### config.mk
export PLATFORM = ihp-sg13g2
export DESIGN_NAME = alu_cmd_sequencer
export DESIGN_NICKNAME = d
export VERILOG_FILES = /design/src/rtl/alu_cmd_sequencer.sv
export SDC_FILE = /design/constraint.sdc
export NUM_CORES = 1
export LEC_CHECK = 0
export ABC_AREA = 1
export BUFFER_PORTS_ARGS = -buffer_cell sg13g2_buf_2
export CELL_PAD_IN_SITES_DETAIL_PLACEMENT = 1
export CELL_PAD_IN_SITES_GLOBAL_PLACEMENT = 2
export CORE_ASPECT_RATIO = 1.5
export CORE_MARGIN = 20
export CORE_UTILIZATION = 29
export CTS_CLUSTER_SIZE = 8
export DETAILED_ROUTE_END_ITERATION = 10
export GPL_TIMING_DRIVEN = 1
export PLACE_DENSITY_LB_ADDON = 0.3
export REMOVE_ABC_BUFFERS = 1
export SYNTH_ARGS = -nofsm -noshare
export SYNTH_HDL_FRONTEND = slang
export SYNTH_SLANG_ARGS = --single-unit
### constraint.sdc
create_clock -name clk -period 1.2 [get_ports clk]
set_input_delay 0.24 -clock clk [delete_from_list [all_inputs] [get_ports clk]]
set_output_delay 0.24 -clock clk [all_outputs]
set_load 0.005 [all_outputs]
### src/rtl/alu_cmd_sequencer.sv
// alu_cmd_sequencer: Moore control sequencer for one register-file/ALU command at a time.
// Latency from the edge that samples s to w=1: MOVI 2, MOVR 4, CMP 4, ALU 5 clocks.
// Backpressure: w=1 only in WAIT; s is ignored while a command is in flight.
// Optional build macro ALU_SEQ_PERF_EN adds a 16-bit completed-command counter (cmd_count).
module alu_cmd_sequencer #(
    parameter int RN_W  = 3,
    parameter int IMM_W = 16
) (
    input  logic             clk,
    input  logic             reset,
    input  logic             s,
    input  logic [1:0]       cmd,
    input  logic [1:0]       op,
    input  logic [RN_W-1:0]  rn,
    input  logic [RN_W-1:0]  rd,
    input  logic [RN_W-1:0]  rm,
    input  logic [IMM_W-1:0] imm,
    output logic             w,
    output logic [RN_W-1:0]  readnum,
    output logic [RN_W-1:0]  writenum,
    output logic             write,
    output logic             loada,
    output logic             loadb,
    output logic             loadc,
    output logic             loads,
    output logic             asel,
    output logic             vsel,
    output logic [1:0]       aluop,
`ifdef ALU_SEQ_PERF_EN
    output logic [15:0]      cmd_count,
`endif
    output logic [IMM_W-1:0] imm_q
);

    localparam logic [1:0] CMD_MOVI = 2'b00;
    localparam logic [1:0] CMD_MOVR = 2'b01;
    localparam logic [1:0] CMD_ALU  = 2'b10;
    localparam logic [1:0] CMD_CMP  = 2'b11;

    localparam logic [1:0] OP_ADD = 2'b00;
    localparam logic [1:0] OP_SUB = 2'b01;

    typedef enum logic [2:0] {
        ST_WAIT  = 3'd0,
        ST_LOADA = 3'd1,
        ST_LOADB = 3'd2,
        ST_EXEC  = 3'd3,
        ST_WRITE = 3'd4,
        ST_WRIMM = 3'd5
    } state_t;

    state_t            state_q, state_d;
    logic [1:0]        cmd_q, cmd_d;
    logic [1:0]        op_q, op_d;
    logic [RN_W-1:0]   rn_q, rn_d;
    logic [RN_W-1:0]   rd_q, rd_d;
    logic [RN_W-1:0]   rm_q, rm_d;
    logic [IMM_W-1:0]  imm_d;

    // State and captured-command registers; reset drops any in-flight command.
    always_ff @(posedge clk or posedge reset) begin
        if (reset) begin
            state_q <= ST_WAIT;
            cmd_q   <= CMD_MOVI;
            op_q    <= OP_ADD;
            rn_q    <= '0;
            rd_q    <= '0;
            rm_q    <= '0;
            imm_q   <= '0;
        end else begin
            state_q <= state_d;
            cmd_q   <= cmd_d;
            op_q    <= op_d;
            rn_q    <= rn_d;
            rd_q    <= rd_d;
            rm_q    <= rm_d;
            imm_q   <= imm_d;
        end
    end

    // Next state and command capture; fields are only reloaded when a command starts.
    always_comb begin
        state_d = state_q;
        cmd_d   = cmd_q;
        op_d    = op_q;
        rn_d    = rn_q;
        rd_d    = rd_q;
        rm_d    = rm_q;
        imm_d   = imm_q;
        case (state_q)
            ST_WAIT: begin
                if (s) begin
                    cmd_d = cmd;
                    op_d  = op;
                    rn_d  = rn;
                    rd_d  = rd;
                    rm_d  = rm;
                    imm_d = imm;
                    case (cmd)
                        CMD_MOVI: state_d = ST_WRIMM;
                        CMD_MOVR: state_d = ST_LOADB;
                        default:  state_d = ST_LOADA;
                    endcase
                end
            end
            ST_LOADA: state_d = ST_LOADB;
            ST_LOADB: state_d = ST_EXEC;
            // A compare only updates status flags, so it skips write-back.
            ST_EXEC:  state_d = (cmd_q == CMD_CMP) ? ST_WAIT : ST_WRITE;
            ST_WRITE: state_d = ST_WAIT;
            ST_WRIMM: state_d = ST_WAIT;
            default:  state_d = ST_WAIT;
        endcase
    end

    // Moore output decode: every control line is a function of state and captured fields.
    always_comb begin
        w        = 1'b0;
        readnum  = '0;
        writenum = '0;
        write    = 1'b0;
        loada    = 1'b0;
        loadb    = 1'b0;
        loadc    = 1'b0;
        loads    = 1'b0;
        asel     = 1'b0;
        vsel     = 1'b0;
        aluop    = OP_ADD;
        case (state_q)
            ST_WAIT: begin
                w = 1'b1;
            end
            ST_LOADA: begin
                readnum = rn_q;
                loada   = 1'b1;
            end
            ST_LOADB: begin
                readnum = rm_q;
                loadb   = 1'b1;
            end
            ST_EXEC: begin
                loadc = 1'b1;
                case (cmd_q)
                    CMD_ALU: begin
                        aluop = op_q;
                        loads = 1'b1;
                    end
                    CMD_CMP: begin
                        aluop = OP_SUB;
                        loads = 1'b1;
                    end
                    default: begin
                        // MOVR passes B through as 0 + B without touching flags.
                        aluop = OP_ADD;
                        asel  = 1'b1;
                    end
                endcase
            end
            ST_WRITE: begin
                writenum = rd_q;
                write    = 1'b1;
            end
            ST_WRIMM: begin
                writenum = rd_q;
                write    = 1'b1;
                vsel     = 1'b1;
            end
            default: begin
                w = 1'b1;
            end
        endcase
    end

`ifdef ALU_SEQ_PERF_EN
    logic [15:0] cmd_count_q, cmd_count_d;
    logic        cmd_done;

    // A command completes on the last step before returning to WAIT.
    always_comb begin
        cmd_done    = (state_q == ST_WRITE) || (state_q == ST_WRIMM) ||
                      ((state_q == ST_EXEC) && (cmd_q == CMD_CMP));
        cmd_count_d = cmd_count_q;
        if (cmd_done) begin
            cmd_count_d = cmd_count_q + 16'd1;
        end
    end

    // Completed-command counter, free-running with natural wrap.
    always_ff @(posedge clk or posedge reset) begin
        if (reset) begin
            cmd_count_q <= '0;
        end else begin
            cmd_count_q <= cmd_count_d;
        end
    end

    assign cmd_count = cmd_count_q;
`endif

endmodule

==> results_dict.tcl, run 1 <==
set metrics [dict create \
    status "finished clean" \
    end_kind "output pin" \
    switching_share 0.264 \
    slew_violations 0 \
    antenna_found_initial 0 \
    row_count 30 \
    hold_viol 0 \
    route.detailed.drc 0 \
    hold_class "in2reg" \
    drv_fanout 0 \
    syn_area_mm2 0.00264 \
    holdBufCountCts 0 \
    cts_root_buf "buf_4" \
    p_sw_mw 1.06 \
    finalCritPeriodShare 0.939 \
    p_clk_frac 0.128 \
    dp_hpwl_mm 4.97 \
    dieArea_mm2 0.0185 \
    seq_area_frac_synth 0.594 \
    grt_pass1_wl_mm 9.68 \
    track_usage 0.0498 \
    p_leak_nw 325 \
    fp.dieH_um 157 \
    cts.htree.levels 3 \
    cts_tree "built" \
    port_buffers 63 \
    core_area_mm2 0.00876 \
    crit_fanout 5 \
    maxSlewHeadroom 0.931 \
    power_mw 4.00 \
    gp_congestion 0.533 \
    fin_nets 292 \
    drtIter0Drc 51 \
    r2r_slack_ps 180 \
    min_to "op_q[1]$_DFFE_PP0P_" \
    power_frac_comb 0.292 \
    max-vdd-ir-drop_v 0.0126 \
    cts_buffer_depth 2 \
    ys_types 16 \
    synth_top_area_cell "dfrbpq_1" \
    skew_ps 4.79 \
    setup_viol 0 \
    synth_area_leaders "dfrbpq_1, nand2_1, nor2_1" \
    io_pins 64 \
    first_pass_iters 4 \
    synth.avg_cell_area_um2 15.2 \
    start_util 0.301 \
    drv_cap 0 \
    cts_buffers 9 \
    synth_common_cells "nand2_1, dfrbpq_1, inv_1" \
    drive_gt1_frac 0.345 \
    hp-start "op[1]" \
    postLayoutCoreUtil 0.394 \
    powerDensity_mw_per_mm2 1160 \
    detail_route.wirelength_mm 6.24 \
    cp.arrival_ps 890 \
    worstSkewPairLatency_ps 220 \
    path_class "reg2out" \
    period_minus_slack_ps 1130 \
    tightestPinTransition_ps 174 \
    r2r_end "rd_q[2]$_DFFE_PP0P_" \
    synth_top_area_frac 0.594 \
    worstPathRequired_ps 960 \
    synth_ff_type "dfrbpq_1" \
    ys_ff_latch 32 \
    syn_inst 174 \
    drt-vias-per-instance 4.97 \
    pwr-share-seq 0.580 \
    yosys.cell_count.top_type "nand2_1" \
    p_int_mw 2.95 \
    nWellTaps 0 \
    critPathLaunchType "register" \
    whs_path_depth 3 \
    gr-total-overflow 0 \
    num_vias 1281 \
    grt_pass1_vias 1469 \
    clkTransAtPathRegs_ps 40 \
    worstRegToRegCells 6 \
    area_delta_synth_final_pct 30.7 \
    cts_sinks 32 \
    wire_per_inst_um 24.2 \
    ys_warn_count 1 \
    antenna_cells 0 \
    r2r_start "state_q[2]$_DFFE_PP0P_" \
    die_w_um 118 \
    ant_nets 0 \
    grt_max_degree 9 \
    fmax_mhz 888 \
]
[worst max path at each step]
stage                            from                    to  slack [ps]  cells after the start
2_1_floorplan  state_q[2]$_DFFE_PP0P_  cmd_q[0]$_DFFE_PP0P_        -500                      5
3_3_place_gp   state_q[2]$_DFFE_PP0P_   op_q[0]$_DFFE_PP0P_         170                      6
3_5_place_dp   state_q[2]$_DFFE_PP0P_   rd_q[2]$_DFFE_PP0P_         160                      6
4_1_cts        state_q[1]$_DFFE_PP0P_            readnum[2]        -0.1                      5
5_1_grt        state_q[0]$_DFFE_PP0P_              aluop[0]          -6                      7
6_report       state_q[0]$_DFFE_PP0P_            readnum[2]          70                      5
[through the flow]
stage	worst slack [ps]	cells	hold slack (ps)	cell area (µm²)	TNS, ps
after global placement	172	248	282	3270	0
final	73.4	258	182	3450	0
after CTS	-0.146	257	173	3410	-0.146
after global routing	-6.17	258	167	3450	-7.76
after floorplan	-499	168	270	2570	-14480
after detailed placement	161	248	286	3270	0
[metal layers]
metal / track usage / wire length [µm]
Metal5: 0 / 0
Metal4: 0 / 0
Metal3: 0.0758 / 2610
Metal2: 0.131 / 3620
[layout by cell type (no fill, tap or decap), drive strengths merged]
cell type and instances:
nand3 3, buf 90, o21ai 5, and2 3, nand2b 1, nor2 10
dfrbpq 32, nand2 98, inv 12, a21oi 2, nor3 2
[power groups by stage]
stage / sequential (mW) / clock, mW / combinational [mW]
after floorplan: 2.30 / 0 / 0.566
after global placement: 2.32 / 0 / 1.14
after detailed placement: 2.33 / 0 / 1.15
after CTS: 2.32 / 0.524 / 1.17
after global routing: 2.37 / 0.572 / 1.36
final: 2.32 / 0.512 / 1.17
[logic make-up (layout without fill, tap and decap cells)]
family / Yosys count / count (layout) / synth area share
AOI/OAI and AO/OA: 7 / 7 / 0.0241
and+or+nand+nor: 117 / 117 / 0.329
DFF: 32 / 32 / 0.594
buffers and inverters: 18 / 102 / 0.0529
[final cells by class]
cell class / count / area [µm²]
clock buffer: 9 / 131
fill: 665 / 5310
multi-input combinational: 124 / 965
sequential: 32 / 1570
timing repair buffer: 81 / 713
inverter: 12 / 70.8
[repair_timing]
item                                    4_1_cts  5_1_grt
pin swaps                                     0        2
resized for setup                             3       10
endpoints found under the setup margin        6        9
setup buffers                                 0        1
cloned                                        0        0
[critical path, stage by stage, from the launching register on]
cell and delay, ps:
dfrbpq_2 210, inv_2 40, nor2_2 100, nand2_2 110, o21ai_1 110, buf_2 100
[state kept, by name, summed over array words and instances, names as in the netlist]
register and count:
op_q 2, state_q 3, rm_q 3, imm_q 16, rd_q 3, cmd_q 2
rn_q 3
Power figures use the tool's default switching activity.
==> run 2: changes to the inputs <==
MAX_ROUTING_LAYER = Metal4   (was unset)
==> results_dict.tcl, run 2 (synthesis gave the netlist of run 1 again) <==
set metrics [dict create \
    status "finished clean" \
    skew_ps 5.16 \
    path_cells "inv_2 -> nor2_2 -> nand2_2 -> o21ai_1 -> buf_2" \
    power_frac_comb 0.291 \
    largest_reg_flops 16 \
    powerDensity_mw_per_mm2 1160 \
    io_pins 64 \
    num_vias 1263 \
    tightestPinTransition_ps 179 \
    hold_viol 0 \
    clkTransAtPathRegs_ps 40 \
    grt_pass1_wl_mm 9.63 \
    fmax_mhz 890 \
    start_util 0.301 \
    fp.dieH_um 157 \
    critical-path-top-delay-family "simple AND/OR/NAND/NOR gates" \
    gp_congestion 0.662 \
    end_kind "output pin" \
    period_minus_slack_ps 1120 \
    regMostFlops "imm_q" \
    p_leak_nw 325 \
    port_buffers 63 \
    row_count 30 \
    cts_buffer_depth 2 \
    drv_cap 0 \
    fin_nets 292 \
    cts_buffers 9 \
    r2r_start "state_q[2]$_DFFE_PP0P_" \
    area_delta_synth_final_pct 30.7 \
    endpoint "readnum[2]" \
    p_int_mw 2.95 \
    r2r_slack_ps 180 \
    dp_cells 248 \
    fin_area_mm2 0.00345 \
    slowest_stage "dfrbpq_2" \
    crit_fanout 5 \
    drive_gt1_frac 0.345 \
    dp_hpwl_mm 4.97 \
    wire_per_inst_um 24.2 \
    placed_cell_area_mm2 0.00327 \
    first_pass_iters 3 \
    drtIter0Drc 29 \
    setup_viol 0 \
    path_depth 5 \
    route.detailed.drc 0 \
    worstPathRequired_ps 960 \
    hold_class "in2reg" \
    drt-vias-per-instance 4.90 \
    max-vdd-ir-drop_v 0.0126 \
    track_usage 0.0693 \
    detail_route.wirelength_mm 6.25 \
    grt_max_degree 9 \
    slew_violations 0 \
    r2r_end "rd_q[2]$_DFFE_PP0P_" \
    cts_tree "built" \
    core_area_mm2 0.00876 \
    maxSlewHeadroom 0.929 \
    worstSkewPairLatency_ps 220 \
    cpPeakStageDelay_ps 210 \
    worstRegToRegCells 6 \
    drv_fanout 0 \
    worst-path-buf-inv 2 \
    fin_cells 258 \
    die_w_um 118 \
    power_mw 4.00 \
    critPathLaunchType "register" \
    startpoint "state_q[0]$_DFFE_PP0P_" \
    switching_share 0.264 \
    final_cell_mix "nand2_1, buf_2, dfrbpq_1" \
    cts_root_buf "buf_4" \
    gr-total-overflow 0 \
    p_clk_frac 0.128 \
    p_sw_mw 1.06 \
    final_common_cell "nand2_1" \
    cts_sinks 32 \
    cts.htree.levels 3 \
    grt_pass1_vias 1490 \
    antenna_cells 0 \
    cp.arrival_ps 880 \
    finalCritPeriodShare 0.937 \
    ant_nets 0 \
    dieArea_mm2 0.0185 \
    pwr-share-seq 0.581 \
    path_class "reg2out" \
    antenna_found_initial 0 \
    nWellTaps 0 \
]
## run 2: cell counts in the layout (fill, tap and decap cells not counted)
No cell type changed its count.
## run 2: how the worst min path moves through the flow
stage	startpoint	to	slack, ps	depth (start not counted)
2_1_floorplan	rd_q[0]$_DFFE_PP0P_	rd_q[0]$_DFFE_PP0P_	270	2
3_3_place_gp	imm_q[6]$_DFFE_PP0P_	imm_q[6]$_DFFE_PP0P_	280	2
3_5_place_dp	imm_q[0]$_DFFE_PP0P_	imm_q[0]$_DFFE_PP0P_	290	2
4_1_cts	imm[4]	imm_q[4]$_DFFE_PP0P_	170	3
5_1_grt	imm[11]	imm_q[11]$_DFFE_PP0P_	170	3
6_report	op[0]	op_q[0]$_DFFE_PP0P_	180	3
## run 2: stage by stage
stage                     utilization  worst slack, ps  setup TNS, ps  hold slack, ps
after floorplan                     -             -499         -14480             270
after global placement          0.373              172              0             282
after detailed placement        0.373              161              0             286
after CTS                       0.389           -0.146         -0.146             173
after global routing            0.394            -5.07          -5.34             168
final                           0.394             75.9              0             182
## run 2: final cells by class
type	count	area (µm²)
Clock buffer	9	131
Fill cell	665	5310
Inverter	12	70.8
Multi-Input combinational cell	124	965
Sequential cell	32	1570
Timing Repair Buffer	81	713
## run 2: what timing repair did
action                                  in CTS  in global routing
gates cloned                                 0                  0
hold buffers                                 0                  0
gates resized for setup                      3                 10
endpoints found under the setup margin       6                  9
setup buffers                                0                  1
pin swaps                                    0                  2
## run 2: power groups by stage
stage	sequential, mW	clock [mW]	combinational (mW)
2_1_floorplan	2.30	0	0.566
3_3_place_gp	2.32	0	1.14
3_5_place_dp	2.33	0	1.15
4_1_cts	2.32	0.524	1.17
5_1_grt	2.37	0.569	1.36
6_report	2.32	0.512	1.17
## run 2: layer usage
| layer | routed length [µm] | part of all wire | global-route usage | up-vias |
|---|---|---|---|---|
| Metal1 | - | - | - | 726 |
| Metal2 | 3640 | 0.58 | 0.129 | 535 |
| Metal3 | 2610 | 0.42 | 0.0765 | 2 |
| Metal4 | 1 | 0.00016 | 0 | 0 |
| Metal5 | 0 | 0 | - | - |
## run 2: worst min-delay path: stages
cell and delay, ps:
buf_2 60, nand2_1 30, nand2_1 40
==> run 3: changes to the inputs <==
CELL_PAD_IN_SITES_DETAIL_PLACEMENT = 0   (was 1)
CELL_PAD_IN_SITES_GLOBAL_PLACEMENT = 1   (was 2)
CORE_UTILIZATION = 37   (was 29)
CTS_BUF_LIST = sg13g2_buf_8 sg13g2_buf_16   (was unset)
==> results_dict.tcl, run 3 (synthesis gave the netlist of run 1 again) <==
set metrics [dict create \
    grt_pass1_wl_mm 8.54 \
    drv_fanout 0 \
    largest_reg_flops 16 \
    path_cells "inv_2 -> nor3_2 -> nand2_1 -> o21ai_1 -> buf_2" \
    p_leak_nw 220 \
    port_buffers 63 \
    drt-vias-per-instance 4.89 \
    slowest_stage "dfrbpq_2" \
    worstPathRequired_ps 960 \
    nWellTaps 0 \
    fin_cells 256 \
    grt_max_degree 9 \
    cts_root_buf "buf_8" \
    status "finished clean" \
    period_minus_slack_ps 1110 \
    row_count 26 \
    gp_congestion 0.662 \
    gr-total-overflow 0 \
    finalCritPeriodShare 0.929 \
    fmax_mhz 897 \
    cts_tree "built" \
    area_delta_synth_final_pct 33.1 \
    fin_nets 290 \
    cpPeakStageDelay_ps 220 \
    hold_ws_ps 234 \
    wire_per_inst_um 21.9 \
    antenna_cells 0 \
    hold_viol 0 \
    cp.arrival_ps 870 \
    cts_sinks 32 \
    drive_gt1_frac 0.328 \
    final_common_cell "nand2_1" \
    postLayoutCoreUtil 0.521 \
    die_w_um 109 \
    final_cell_mix "nand2_1, buf_2, dfrbpq_1" \
    worstSkewPairLatency_ps 170 \
    skew_ps 1.25 \
    num_vias 1253 \
    slew_violations 0 \
    ant_nets 0 \
    end_kind "output pin" \
    cts.htree.levels 3 \
    antenna_found_initial 0 \
    dieArea_mm2 0.0156 \
    post-place-ws_ps 135 \
    hold_class "in2reg" \
    cts_buffer_depth 2 \
    path_class "reg2out" \
    setup_viol 0 \
    drtIter0Drc 45 \
    clkTransAtPathRegs_ps 20 \
    first_pass_iters 4 \
    holdBufCountCts 0 \
    io_pins 64 \
    start_util 0.391 \
    max-vdd-ir-drop_v 0.0107 \
    regMostFlops "imm_q" \
    track_usage 0.0761 \
    tightestPinTransition_ps 227 \
    maxSlewHeadroom 0.909 \
    crit_fanout 7 \
    dp_cells 245 \
    drv_cap 0 \
    core_area_mm2 0.00675 \
    fill_cells 416 \
    grt_pass1_vias 1328 \
    route.detailed.drc 0 \
    critPathLaunchType "register" \
    powerDensity_mw_per_mm2 1220 \
    setup_ws_ps 85.5 \
    cts_buffers 9 \
    final.setup.tns_ps 0 \
    dp_hpwl_mm 4.59 \
    fp.dieH_um 143 \
    detail_route.wirelength_mm 5.62 \
]
## run 3: cell count changes in the layout (fill, tap and decap cells not counted), sizes merged
| cell | before | now |
|---|---|---|
| buf | 90 | 88 |
## run 3: worst paths after layout
check | start | to | slack, ps | cells after the start
setup / recovery | state_q[1]$_DFFE_PP0P_ | readnum[2] | 90 | 5
hold / removal | rn[1] | rn_q[1]$_DFFE_PP0P_ | 230 | 3
setup reg to reg | state_q[2]$_DFFE_PP0P_ | imm_q[3]$_DFFE_PP0P_ | 200 | 6
hold reg to reg | imm_q[4]$_DFFE_PP0P_ | imm_q[4]$_DFFE_PP0P_ | 290 | 2
max in group asynchronous | reset | imm_q[8]$_DFFE_PP0P_ | 460 | 4
min in group asynchronous | reset | imm_q[5]$_DFFE_PP0P_ | 470 | 2
## run 3: metrics by stage
stage | instance area (µm²) | power [mW]
3_3_place_gp | 3260 | 3.44
6_report | 3510 | 4.27
2_1_floorplan | 2570 | 2.86
4_1_cts | 3490 | 4.30
5_1_grt | 3510 | 4.55
3_5_place_dp | 3260 | 3.45
## run 3: repair_timing
action                                  CTS  global route
endpoints found under the setup margin    4             6
pin swaps                                 0             2
gates resized for setup                   3             4
setup buffers                             0             2
## run 3: final cells by class
type                       count  area, µm²  area share
timing repair buffer          79        708       0.201
multi-input combinational    124        954       0.272
inverter                      12       67.1      0.0191
clock buffer                   9        212      0.0604
sequential                    32       1570       0.447
## run 3: worst max-delay path, delay by kind of cell (launching register included)
kind / cells / cell delay [ps]
AO/OA/AOI/OAI: 1 / 60
buffers and inverters: 2 / 190
flip-flops: 1 / 220
AND/OR/NAND/NOR: 2 / 250
## run 3: power by group
part           total [mW]  switching, mW  internal (mW)
clock network       0.826          0.278          0.548
registers            2.33          0.179           2.15
logic                1.12          0.596          0.523
## run 3: per-layer routing
layer   up-vias  track usage  routed length (µm)
Metal1      724            -                   -
Metal2      525        0.145                3220
Metal3        4       0.0814                2370
Metal4        0            0                  26
Metal5        -            -                   0
